File: config.mk
export PLATFORM = ihp-sg13g2
export DESIGN_NAME = mem_access_seq
export DESIGN_NICKNAME = d
export VERILOG_FILES = /design/src/rtl/mem_access_seq.sv
export SDC_FILE = /design/constraint.sdc
export NUM_CORES = 1
export LEC_CHECK = 0
export BUFFER_PORTS_ARGS = -buffer_cell sg13g2_buf_2
export CAP_MARGIN = 20
export CORE_MARGIN = 25
export CORE_UTILIZATION = 40
export DETAILED_ROUTE_END_ITERATION = 7
export PLACE_DENSITY = 0.7
export SKIP_LAST_GASP = 1
export SYNTH_ARGS = -nofsm -noshare
export SYNTH_HDL_FRONTEND = slang
export SYNTH_SLANG_ARGS = --single-unit
export TNS_END_PERCENT = 100
File: constraint.sdc
create_clock -name clk -period 1.5 [get_ports clk]
set_input_delay 0.075 -clock clk [delete_from_list [all_inputs] [get_ports clk]]
set_output_delay 0.075 -clock clk [all_outputs]
set_load 0.1 [all_outputs]
File: src/rtl/mem_access_seq.sv
// MEM-stage data-memory sequencer: single accesses plus the two-access LDI/STI
// pointer chase, stalling the pipeline until the memory completes.
module mem_access_seq (
    input  logic        clk,
    input  logic        reset,
    input  logic [3:0]  opcode,
    input  logic        mem_read_in,
    input  logic        mem_write_in,
    input  logic        writemux_sel,
    input  logic [15:0] addr_in,
    input  logic [15:0] wdata_in,
    input  logic        dmem_resp,
    input  logic [15:0] dmem_rdata,
    output logic        dmem_read,
    output logic        dmem_write,
    output logic [15:0] dmem_address,
    output logic [15:0] dmem_wdata,
    output logic [1:0]  dmem_byte_enable,
    output logic [15:0] rdata_out,
    output logic        load_pipe
);

    localparam logic [3:0] OP_LDI = 4'b1010;
    localparam logic [3:0] OP_STI = 4'b1011;

    typedef enum logic [2:0] {
        IDLE    = 3'd0,
        ACC1    = 3'd1,
        ACC2_RD = 3'd2,
        ACC2_WR = 3'd3,
        DONE    = 3'd4
    } state_t;

    state_t      state_r;
    state_t      next_state_s;
    logic [15:0] ptr_r;
    logic        req_s;
    logic        acc1_write_s;

    assign req_s        = mem_read_in | mem_write_in;
    assign acc1_write_s = ~mem_read_in & mem_write_in;

    // State register; reset abandons any access in flight.
    always_ff @(posedge clk or posedge reset) begin
        if (reset) begin
            state_r <= IDLE;
        end else begin
            state_r <= next_state_s;
        end
    end

    // Next-state decode; dmem_resp only matters in the access states.
    always_comb begin
        next_state_s = state_r;
        case (state_r)
            IDLE: begin
                if (req_s) begin
                    next_state_s = ACC1;
                end else begin
                    next_state_s = IDLE;
                end
            end
            ACC1: begin
                if (!dmem_resp) begin
                    next_state_s = ACC1;
                end else if (opcode == OP_LDI) begin
                    next_state_s = ACC2_RD;
                end else if (opcode == OP_STI) begin
                    next_state_s = ACC2_WR;
                end else begin
                    next_state_s = DONE;
                end
            end
            ACC2_RD, ACC2_WR: begin
                if (dmem_resp) begin
                    next_state_s = DONE;
                end else begin
                    next_state_s = state_r;
                end
            end
            DONE:    next_state_s = IDLE;
            default: next_state_s = IDLE;
        endcase
    end

    // Memory request and stall decode; reset forces a quiet bus and a free pipeline.
    always_comb begin
        dmem_read        = 1'b0;
        dmem_write       = 1'b0;
        dmem_address     = addr_in;
        dmem_wdata       = wdata_in;
        dmem_byte_enable = 2'b00;
        load_pipe        = 1'b0;
        case (state_r)
            IDLE: load_pipe = ~req_s;
            ACC1: begin
                dmem_read  = mem_read_in;
                dmem_write = acc1_write_s;
                if (acc1_write_s && writemux_sel) begin
                    dmem_wdata       = {wdata_in[7:0], wdata_in[7:0]};
                    dmem_byte_enable = addr_in[0] ? 2'b10 : 2'b01;
                end else if (acc1_write_s) begin
                    dmem_byte_enable = 2'b11;
                end else begin
                    dmem_byte_enable = 2'b00;
                end
            end
            ACC2_RD: begin
                dmem_read    = 1'b1;
                dmem_address = ptr_r;
            end
            ACC2_WR: begin
                dmem_write       = 1'b1;
                dmem_address     = ptr_r;
                dmem_byte_enable = 2'b11;
            end
            DONE:    load_pipe = 1'b1;
            default: load_pipe = 1'b1;
        endcase
        if (reset) begin
            dmem_read        = 1'b0;
            dmem_write       = 1'b0;
            dmem_byte_enable = 2'b00;
            load_pipe        = 1'b1;
        end else begin
            load_pipe = load_pipe;
        end
    end

    // Pointer and read-data capture on each completed access.
    always_ff @(posedge clk or posedge reset) begin
        if (reset) begin
            ptr_r     <= 16'h0000;
            rdata_out <= 16'h0000;
        end else if (state_r == ACC1 && dmem_resp) begin
            if (opcode == OP_LDI || opcode == OP_STI) begin
                ptr_r <= dmem_rdata;
            end else if (mem_read_in) begin
                rdata_out <= dmem_rdata;
            end else begin
                rdata_out <= rdata_out;
            end
        end else if (state_r == ACC2_RD && dmem_resp) begin
            rdata_out <= dmem_rdata;
        end else begin
            ptr_r     <= ptr_r;
            rdata_out <= rdata_out;
        end
    end

endmodule
==> results.rst, run 1 <==
.. list-table::
   :header-rows: 1

   * - Metric
     - Value
   * - Total chip power
     - about 4.3 mW
   * - Least-Margin Pin Slew
     - 0.230 ns
   * - Largest clock skew in the final design
     - about 0.0022 ns
   * - Max-cap violations
     - 0
   * - Die H
     - ~140 microns
   * - Max Buffers Root-to-Sink
     - 2
   * - Fin. max-slew vios
     - 0
   * - Number of instances in the synthesized netlist
     - approximately 140
   * - Number of nets with antenna violations after detailed routing
     - 0
   * - Placeable core area
     - around 8000 sq um
   * - RSZ-0062 raised after global routing
     - false
   * - Setup TNS
     - 0 ns
   * - Overall global routing resource usage
     - 5.83%
   * - RD Place Congestion
     - ~0.63
   * - Peak supply drop
     - between 15000 and 20000 uV
   * - Sequential element share of the synthesized area
     - between 50% and 60%
   * - Number of cell rows
     - 23
   * - Metal2 routed wirelength after detailed routing
     - between 4000 and 5000 microns
   * - Final setup vio count
     - 0
   * - Worst hold slack across all endpoints
     - about 0.053 ns
   * - Leakage power figure
     - 245 nW
   * - Cell area after technology mapping
     - ~3300 sq um
   * - Residual overflow from global routing
     - 0
   * - Width of the die
     - approximately 140 microns
   * - CP Class
     - register to primary output
   * - Reg-to-reg critical path startpoint
     - state_r[0]
   * - Fmax
     - a little over 700 MHz
   * - Total number of vias
     - around 1400
   * - Post-synthesis register bit count
     - 35
   * - Average cell area after synthesis
     - 22.6 sq um
   * - Clock buffers created by TritonCTS
     - 9
   * - Pwr dens
     - 986 nW/um^2
   * - DRC viols
     - 0
   * - Distinct cell type count of the synthesized netlist
     - 21
   * - Leading cell types by total area after synthesis
     - sg13g2_dfrbpq_1 53%, sg13g2_mux2_1 27%, sg13g2_mux2_2 4.3%
   * - First element of the critical path
     - state_r[1]
   * - Clock Sinks
     - 35
   * - Well-tap cell count
     - 0
   * - Worst Hold Launch
     - dmem_rdata[3]
   * - Type of element capturing the critical path
     - primary output
   * - Ports placed on the boundary
     - 111
   * - Cell count of the worst reg-to-reg path
     - 5
   * - Filler Cells Inserted
     - 425
   * - Setup slack of the worst register-to-register path
     - 0.22 ns
   * - Post-placement worst setup slack
     - roughly 0.23 ns
   * - Vias per std cell
     - ~5.2
   * - Worst rel slew slack
     - approximately 91%
   * - Hold Crit Class
     - primary input to register
   * - Nets in the synthesized netlist
     - about 200
   * - Estimated wirelength of the detail-placed design
     - about 7400 microns
   * - Pin count of the biggest net entering global routing
     - 9
   * - Starting Density
     - about two fifths
   * - Drt initial violations
     - 35
   * - Post-CTS setup repair buffer count
     - 0
   * - WL per Instance
     - between 30 and 40 microns
   * - Worst setup slack after layout
     - about 0.1 ns
   * - Run status
     - finished, final reports clean
   * - Max-fanout violation count
     - 0
   * - Post-Route Utilization
     - a little under three fifths
   * - Total routed wirelength
     - 8450 microns
   * - Clock insertion delay at the later pin of the skew report
     - ~0.22 ns
   * - Total of buffers placed on input and output ports
     - between 100 and 150
   * - H-tree levels
     - 3
   * - Metal4 Wirelength
     - 5 microns
   * - Share of the clock period used by the worst path after layout
     - ~93%
   * - Global-route wire length before repair
     - roughly 12000 microns
   * - Crit path time final
     - between 1 and 1.5 ns
   * - Worst R2R End
     - rdata_out[0]
   * - Metal3 WL post-DR
     - slightly below 4000 microns
   * - DR pass1 iterations
     - 4
   * - Nature of the critical path startpoint
     - register
   * - Commonest cells after routing, fill and taps aside
     - 113 x sg13g2_buf_2, 48 x sg13g2_mux2_1, 35 x sg13g2_dfrbpq_1
   * - Hold depth
     - 2
   * - Layout area overhead
     - 34.4%
   * - Crit path required time
     - 1.42 ns
   * - Leading cell type in the layout, fill and taps excluded
     - sg13g2_buf_2
   * - Crit-path max FO
     - 8
   * - Sequential Area
     - about 1700 sq um
   * - Via count of the first global-routing pass
     - 1559
   * - Combined area of the multi-input logic cells
     - 1360 sq um
   * - Area share of the largest cell type after synthesis
     - 52.7%
   * - Data arrival time of the critical path
     - 1.32 ns
   * - Area leader, netlist
     - sg13g2_dfrbpq_1
   * - TritonCTS clock tree
     - built
   * - Full die area
     - approximately 20000 sq um
   * - Worst hold path endpoint
     - rdata_out[3]
   * - Uppermost metal layer occupied by signal nets
     - Metal4
   * - Initial antenna violation count
     - 0
   * - Buffer cell driving the clock tree root
     - sg13g2_buf_4
   * - Layout cell share with drive strength beyond 1
     - about 50%
   * - Post-CTS Hold Fix Bufs
     - 0
   * - Antenna Diode Count
     - 0
   * - Number of endpoints with negative hold slack in the final report
     - 0
   * - Yosys Warn Count
     - 1
   * - Clock slew at reported path FFs
     - ~0.04 ns
   * - Final Net Count
     - approximately 320
[report_power, final]
part / switching [mW] / internal [mW] / total [mW]
registers: 0.165 / 1.87 / 2.04
logic: 1.31 / 0.532 / 1.84
clock network: 0.210 / 0.229 / 0.439
total: 1.68 / 2.63 / 4.32
[area by class of cell]
| class | instances | area share (%) |
|---|---|---|
| multi-input cells | 87 | 31.0 |
| clock inverters | 5 | 0.622 |
| inverters | 8 | 0.995 |
| clock buffers | 9 | 2.99 |
| repair buffers | 124 | 25.2 |
| flip-flops and latches | 35 | 39.2 |
[registers in the layout (all words and copies together), names as in the netlist]
| register | cells |
|---|---|
| rdata_out | 16 |
| state_r | 3 |
| ptr_r | 16 |
[how the worst max path moves through the flow]
stage,slack [ns],to
finish,0.10,dmem_wdata[11]
global route,0.003,dmem_wdata[8]
CTS,0.08,dmem_wdata[11]
detailed placement,0.23,rdata_out[4]
global placement,0.25,rdata_out[2]
floorplan,0.09,dmem_address[0]
[routing by layer]
| metal | GRT usage (%) | vias to the layer above |
|---|---|---|
| Metal2 | 13.9 | 619 |
| Metal3 | 9.86 | 2 |
| Metal1 | - | 768 |
| Metal4 | 0 | 0 |
| Metal5 | 0 | - |
[through the flow]
| stage | area (sq um) | cells |
|---|---|---|
| after floorplan | 3260 | 144 |
| after global placement | 4220 | 254 |
| after detailed placement | 4220 | 254 |
| after CTS | 4370 | 268 |
| after global routing | 4380 | 268 |
| final | 4380 | 268 |
[Yosys cell counts, drive strengths merged]
library cell	instances
inv	8
nor3	1
o21ai	4
nand2	2
a21oi	5
buf	14
dfrbpq	35
nand3b	2
nor2b	4
nand2b	4
a21o	3
mux2	55
nor4	3
nor2	3
and4	1
[timing repair]
item | 4_1_cts | 5_1_grt
resized for setup | 0 | 1
endpoints found under the hold margin | 0 | 0
setup endpoints to repair | 0 | 1
[critical path, cell delays in order, from the launching register on]
cell and delay [ns]:
sg13g2_dfrbpq_1 0.22, sg13g2_nand2b_2 0.14, sg13g2_nor4_2 0.12, sg13g2_buf_1 0.22
sg13g2_mux2_1 0.21, sg13g2_buf_2 0.20
[cell families (layout without fill, tap and decap cells)]
kind of cell / count (synthesis) / count (layout) / synth area share (%)
buffers and inverters: 22 / 146 / 5.69
and+or+nand+nor: 20 / 20 / 6.91
muxes: 55 / 55 / 31.0
AOI/OAI and AO/OA: 12 / 12 / 3.68
DFF: 35 / 35 / 52.7
No activity file was read; power rests on OpenSTA's default activity.
==> inputs of run 2 (changes only) <==
- ABC_AREA: not set -> 1
- PLACE_DENSITY: 0.7 -> 0.69
- RECOVER_POWER: not set -> 25
- clock period: 1.5 -> 1.65 ns (I/O delays scaled with it)
==> run 2 against run 1 <==
  * Sequential share of layout area shrank 2.0 points
  * Register-to-register slack gained 0.22 ns
  * Combinational power shrank 15%
  * Final cell count grew 37%
  * Hold slack lost 0.023 ns
  * Global-route usage grew 0.26 points
  * Via count grew 31%
  * Total power shrank 13%
  * Critical path depth grew 2
  * First-iteration DRC count grew 91%
  * Clock-buffer cell count is the same
  * Non-clock buffer count grew 10
  * Critical path type unchanged
  * Highest routed layer unchanged
==> results.rst, run 2 <==
.. list-table::
   :header-rows: 1

   * - Metric
     - Value
   * - Run status
     - finished, final reports clean
   * - Worst Hold Launch
     - dmem_rdata[15]
   * - Nets in the synthesized netlist
     - 298
   * - Peak supply drop
     - 8010 uV
   * - Main flop type after synthesis
     - sg13g2_dfrbpq_1
   * - Crit path required time
     - 1.57 ns
   * - Well-tap cell count
     - 0
   * - Width of the die
     - about 140 microns
   * - Cell chain of the critical path
     - inv_2, nor2_2, buf_1, buf_1, nand2_1, o21ai_1, buf_2
   * - Share of the clock period used by the worst path after layout
     - between 80% and 90%
   * - CP Class
     - register to primary output
   * - Vias per std cell
     - 4.93
   * - Drt initial violations
     - 67
   * - Distinct cell type count of the synthesized netlist
     - 21
   * - Worst hold path endpoint
     - rdata_out[15]
   * - Yosys Warn Count
     - 1
   * - Hold depth
     - 3
   * - Global-route wire length before repair
     - about 13000 microns
   * - Combinational power share
     - a little over two fifths
   * - Net switching power figure
     - approximately 1.5 mW
   * - Fin. max-slew vios
     - 0
   * - Largest clock skew in the final design
     - 0.00302 ns
   * - Fin area
     - roughly 4600 sq um
   * - Type of element capturing the critical path
     - primary output
   * - Clock buffers created by TritonCTS
     - 9
   * - Area leader, netlist
     - sg13g2_dfrbpq_1
   * - First element of the critical path
     - state_r[1]
   * - Number of nets with antenna violations after detailed routing
     - 0
   * - Residual overflow from global routing
     - 0
   * - Reg-to-reg critical path startpoint
     - state_r[2]
   * - Estimated wirelength of the detail-placed design
     - about 8000 microns
   * - Max Buffers Root-to-Sink
     - 2
   * - Antenna Diode Count
     - 0
   * - Pin count of the biggest net entering global routing
     - 9
   * - Initial antenna violation count
     - 0
   * - Cell area after placement
     - ~4500 sq um
   * - Number of endpoints with negative hold slack in the final report
     - 0
   * - Full die area
     - around 20000 sq um
   * - Longest individual stage delay on the worst path
     - approximately 0.24 ns
   * - Commonest cells post-synth
     - 49 x sg13g2_nand2_1, 35 x sg13g2_dfrbpq_1, 33 x sg13g2_inv_1
   * - Max-fanout violation count
     - 0
   * - Overall global routing resource usage
     - 6.09%
   * - Post-Route Utilization
     - a little over half
   * - RD Place Congestion
     - ~0.53
   * - Die H
     - about 140 microns
   * - Most frequent cell after synthesis
     - sg13g2_nand2_1
   * - Sequential element share of the synthesized area
     - between 40% and 50%
   * - Registers with the most flip-flops
     - ptr_r (16), rdata_out (16), state_r (3)
   * - Master of the slowest instance on the critical path
     - sg13g2_buf_2
   * - Clock insertion delay at the later pin of the skew report
     - 0.22 ns
   * - Number of cell rows
     - 24
   * - Cell-internal power
     - between 2 and 2.5 mW
   * - RSZ-0062 raised after global routing
     - false
   * - Nature of the critical path startpoint
     - register
   * - Cell area after technology mapping
     - roughly 3500 sq um
   * - DRC viols
     - 0
   * - Worst R2R End
     - rdata_out[3]
   * - Via count of the first global-routing pass
     - around 1900
   * - DR pass1 iterations
     - 4
   * - Fmax
     - 678 MHz
   * - Setup slack of the worst register-to-register path
     - between 0.4 and 0.5 ns
   * - Post-synthesis register bit count
     - 35
   * - Dominant delay contributor by cell family on the critical path
     - buffers and inverters
   * - Pwr dens
     - between 800 and 900 nW/um^2
   * - Crit-path max FO
     - 8
   * - Average cell area after synthesis
     - about 14 sq um
   * - Final setup vio count
     - 0
   * - Number of instances in the synthesized netlist
     - 240
   * - Least-Margin Pin Slew
     - around 0.43 ns
   * - WL per Instance
     - approximately 25 microns
   * - Total of buffers placed on input and output ports
     - 110
   * - Cell mode on critical path
     - sg13g2_buf_1
   * - Buf/Inv on CP
     - 4
   * - Area share of the largest cell type after synthesis
     - between 40% and 50%
   * - Buffer cell driving the clock tree root
     - sg13g2_buf_4
   * - Leading cell type in the layout, fill and taps excluded
     - sg13g2_buf_2
   * - Clock Sinks
     - 35
   * - Clock slew at reported path FFs
     - 0.04 ns
   * - Cell count of the worst reg-to-reg path
     - 8
   * - Max-cap violations
     - 0
   * - Proportion of power drawn by the clock network
     - a little over a tenth
   * - Total routed wirelength
     - around 9200 microns
   * - Starting Density
     - between 40% and 50%
   * - Ports placed on the boundary
     - between 100 and 150
   * - Commonest cells after routing, fill and taps aside
     - 102 x sg13g2_buf_2, 49 x sg13g2_nand2_1, 38 x sg13g2_inv_1
   * - Crit path time final
     - 1.48 ns
   * - Layout cell share with drive strength beyond 1
     - approximately a third
   * - Sw Ratio
     - 41.0%
   * - Placeable core area
     - around 8400 sq um
   * - Total number of vias
     - 1813
   * - Leading cell types by total area after synthesis
     - sg13g2_dfrbpq_1 49%, sg13g2_nand2_1 10%, sg13g2_o21ai_1 6.5%
   * - Layout area overhead
     - 32.6%
   * - Leakage power figure
     - ~260 nW
   * - TritonCTS clock tree
     - built
   * - Setup TNS
     - 0 ns
   * - Final Net Count
     - about 420
   * - Data arrival time of the critical path
     - about 1.4 ns
   * - Hold Crit Class
     - primary input to register
   * - Power share of the sequential group
     - 47.3%
   * - Worst rel slew slack
     - between 80 and 90%
   * - H-tree levels
     - 3
-- run 2: metal layers --
layer / GRT usage, % / part of all wire (%) / routed length [microns]
Metal3: 9.36 / 40 / 3730
Metal2: 15.7 / 58 / 5370
Metal4: 0 / 1.2 / 110
Metal5: 0 / 0 / 0
-- run 2: cell type report --
cell class | instances | area (sq um)
fill | 513 | 3790
sequential | 35 | 1710
multi-input combinational | 150 | 1390
timing repair buffer | 134 | 1160
inverter | 35 | 194
clock buffer | 9 | 131
clock inverter | 5 | 27.2
-- run 2: cell families (layout without fill, tap and decap cells) --
group / Yosys count / after routing / synth area share (%)
compound gates: 36 / 36 / 9.39
simple gates: 104 / 104 / 25.3
mux: 10 / 10 / 5.22
buf+inv: 55 / 183 / 10.8
flops: 35 / 35 / 49.3
-- run 2: per-stage QoR --
step                power, mW  hold slack, ns  instances  worst slack (ns)
floorplan                3.01           0.164        240             0.119
global route             3.91         0.00804        368            0.0374
detailed placement       3.37           0.254        354             0.343
CTS                      3.78          0.0196        368            0.0913
finish                   3.75          0.0300        368             0.174
global placement         3.35           0.252        354             0.391
-- run 2: timing repair --
action	CTS	global route
setup endpoints to repair	0	2
hold endpoints to repair	0	0
hold buffers	0	0
resized for setup	0	1
setup buffers	0	0
-- run 2: how the worst max path moves through the flow --
| stage | end | slack, ns | cells after the start |
|---|---|---|---|
| floorplan | dmem_byte_enable[0] | 0.12 | 3 |
| global placement | dmem_address[9] | 0.39 | 6 |
| detailed placement | dmem_address[6] | 0.34 | 6 |
| CTS | dmem_address[6] | 0.09 | 6 |
| global route | dmem_address[14] | 0.04 | 7 |
| finish | dmem_address[0] | 0.17 | 7 |
-- run 2: worst register-to-register path: stages (launching register included) --
cell             delay [ns]
sg13g2_dfrbpq_1        0.20
sg13g2_inv_2           0.04
sg13g2_nand2_2         0.08
sg13g2_nor3_2          0.12
sg13g2_nand3_1         0.17
sg13g2_nand2_2         0.16
sg13g2_buf_1           0.20
sg13g2_nand2_1         0.08
sg13g2_nand2_1         0.04
-- run 2: power groups by stage --
stage          clock network (mW)  registers, mW  logic [mW]
6_report                    0.408           1.77        1.57
5_1_grt                     0.447           1.80        1.66
4_1_cts                     0.413           1.78        1.59
3_5_place_dp                    0           1.79        1.59
3_3_place_gp                    0           1.78        1.57
2_1_floorplan                   0           2.36       0.655
==> inputs of run 3 (changes only) <==
- GPL_TIMING_DRIVEN: not set -> 0
==> run 3 against run 2 <==
  * Utilization up 1.8 points
  * Critical path depth down 1
  * Largest cell class unchanged
  * Hold slack worse by 0.0050 ns
  * Clock power about the same
==> results.rst, run 3 (synthesis results as in run 2) <==
.. list-table::
   :header-rows: 1

   * - Metric
     - Value
   * - Run status
     - finished, final reports clean
   * - Layout cell share with drive strength beyond 1
     - between 30% and 40%
   * - Leading cell type in the layout, fill and taps excluded
     - sg13g2_buf_2
   * - Fmax
     - ~660 MHz
   * - Total routed wirelength
     - 10000 microns
   * - Number of cell rows
     - 24
   * - Hold Crit Class
     - primary input to register
   * - Worst setup slack after layout
     - approximately 0.13 ns
   * - Max Buffers Root-to-Sink
     - 2
   * - Commonest cells after routing, fill and taps aside
     - 108 x sg13g2_buf_2, 49 x sg13g2_nand2_1, 38 x sg13g2_inv_1
   * - Peak supply drop
     - 12700 uV
   * - Nature of the critical path startpoint
     - register
   * - RSZ-0062 raised after global routing
     - false
   * - Buf/Inv on CP
     - 4
   * - Total of buffers placed on input and output ports
     - 110
   * - Estimated wirelength of the detail-placed design
     - roughly 8300 microns
   * - Share of the clock period used by the worst path after layout
     - between 90% and 100%
   * - Vias per std cell
     - 5.00
   * - Buffer cell driving the clock tree root
     - sg13g2_buf_4
   * - Data arrival time of the critical path
     - 1.43 ns
   * - CP Class
     - register to primary output
   * - Width of the die
     - about 140 microns
   * - Net switching power figure
     - 1.56 mW
   * - Longest individual stage delay on the worst path
     - approximately 0.24 ns
   * - Cell mode on critical path
     - sg13g2_buf_2
   * - Max-cap violations
     - 0
   * - Number of endpoints with negative hold slack in the final report
     - 0
   * - Number of cells in the finished layout apart from fillers
     - between 300 and 400
   * - Type of element capturing the critical path
     - primary output
   * - Worst rel slew slack
     - ~83%
   * - Clock buffers created by TritonCTS
     - 9
   * - WL per Instance
     - roughly 26 microns
   * - Fin. max-slew vios
     - 0
   * - Drt initial violations
     - 78
   * - Max-fanout violation count
     - 0
   * - Die H
     - around 140 microns
   * - Initial antenna violation count
     - 0
   * - Starting Density
     - between 40 and 50%
   * - Overall global routing resource usage
     - under 10%
   * - Reg-to-reg critical path startpoint
     - state_r[1]
   * - Ports placed on the boundary
     - between 100 and 150
   * - Number of nets with antenna violations after detailed routing
     - 0
   * - Placed Cells incl. Taps
     - around 370
   * - Global-route wire length before repair
     - approximately 14000 microns
   * - TritonCTS clock tree
     - built
   * - Registers with the most flip-flops
     - ptr_r (16), rdata_out (16), state_r (3)
   * - Via count of the first global-routing pass
     - just over 2000
   * - Placeable core area
     - ~8400 sq um
   * - Full die area
     - between 20000 and 25000 sq um
   * - RD Place Congestion
     - 0.538
   * - H-tree levels
     - 3
   * - Layout area overhead
     - 37.0%
   * - Least-Margin Pin Slew
     - 0.430 ns
   * - Final setup vio count
     - 0
   * - Crit-path max FO
     - 8
   * - Worst Hold Launch
     - dmem_rdata[1]
   * - Power share of the sequential group
     - 46.8%
   * - DRC viols
     - 0
   * - Residual overflow from global routing
     - 0
   * - Dominant delay contributor by cell family on the critical path
     - buffers and inverters
   * - Combinational power share
     - around 42%
   * - Clock insertion delay at the later pin of the skew report
     - between 0.2 and 0.25 ns
   * - Crit path required time
     - about 1.6 ns
   * - Pin count of the biggest net entering global routing
     - 9
   * - First element of the critical path
     - state_r[1]
   * - Post-CTS Hold Fix Bufs
     - 0
   * - Antenna Diode Count
     - 0
   * - Cell-internal power
     - between 2 and 2.5 mW
   * - DR pass1 iterations
     - 4
   * - Sw Ratio
     - 41.2%
   * - Master of the slowest instance on the critical path
     - sg13g2_dfrbpq_1
   * - Total number of vias
     - 1909
   * - Setup TNS
     - 0 ns
   * - Crit path time final
     - approximately 1.5 ns
   * - Largest clock skew in the final design
     - around 0.0047 ns
   * - Clock Sinks
     - 35
   * - Proportion of power drawn by the clock network
     - a little over a tenth
   * - Well-tap cell count
     - 0
   * - Post-placement worst setup slack
     - ~0.24 ns
   * - Pwr dens
     - just under 800 nW/um^2
   * - Leakage power figure
     - 248 nW
   * - Final Net Count
     - between 400 and 500
   * - Cell chain of the critical path
     - inv_2, nor2_2, buf_1, buf_2, mux2_1, buf_2
   * - Clock slew at reported path FFs
     - roughly 0.040 ns
run 3: area by class of cell:
class                      count  area [sq um]
multi-input combinational    150          1390
timing repair buffer         128          1130
buffer                        20           181
fill                         523          3640
clock inverter                 5          27.2
inverter                      35           194
clock buffer                   9           131
sequential                    35          1710
run 3: through the flow:
| step | hold WS [ns] | power, mW | instance area (sq um) | utilization, % |
|---|---|---|---|---|
| floorplan | 0.164 | 3.01 | 3480 | - |
| global placement | 0.250 | 3.36 | 4480 | 53.3 |
| detailed placement | 0.253 | 3.40 | 4580 | 54.6 |
| CTS | 0.0173 | 3.81 | 4740 | 56.4 |
| global route | 0.00986 | 3.97 | 4760 | 56.7 |
| finish | 0.0249 | 3.79 | 4760 | 56.7 |
run 3: per-layer routing:
layer   up-vias  GRT usage (%)  wire (microns)
Metal2      836           17.4            6010
Metal4        0              0              44
Metal1     1056              -               -
Metal3       17           10.1            4000
Metal5        -              0               0
run 3: final timing paths:
| kind | endpoint | slack, ns | depth (start not counted) |
|---|---|---|---|
| worst min register to register | ptr_r[9] | 0.29 | 2 |
| worst max-delay path | dmem_address[5] | 0.13 | 6 |
| max in group asynchronous | ptr_r[14] | 0.88 | 5 |
| worst max register to register | rdata_out[3] | 0.23 | 9 |
| min in group asynchronous | state_r[2] | 0.20 | 3 |
| worst min-delay path | rdata_out[1] | 0.02 | 3 |
run 3: tightest hold or removal path, stage by stage:
cell            delay [ns]
sg13g2_buf_2          0.06
sg13g2_nand2_2        0.03
sg13g2_nand2_1        0.03
run 3: power by group through the flow:
stage,Combinational [mW],Sequential [mW],Clock [mW]
after detailed placement,1.62,1.78,0
after global placement,1.58,1.78,0
final,1.61,1.78,0.409
after CTS,1.62,1.78,0.419
after floorplan,0.655,2.36,0
after global routing,1.71,1.80,0.458
run 3: timing repair:
action	4_1_cts	5_1_grt
endpoints found under the setup margin	0	14
gates resized for setup	0	3
setup buffers	0	3
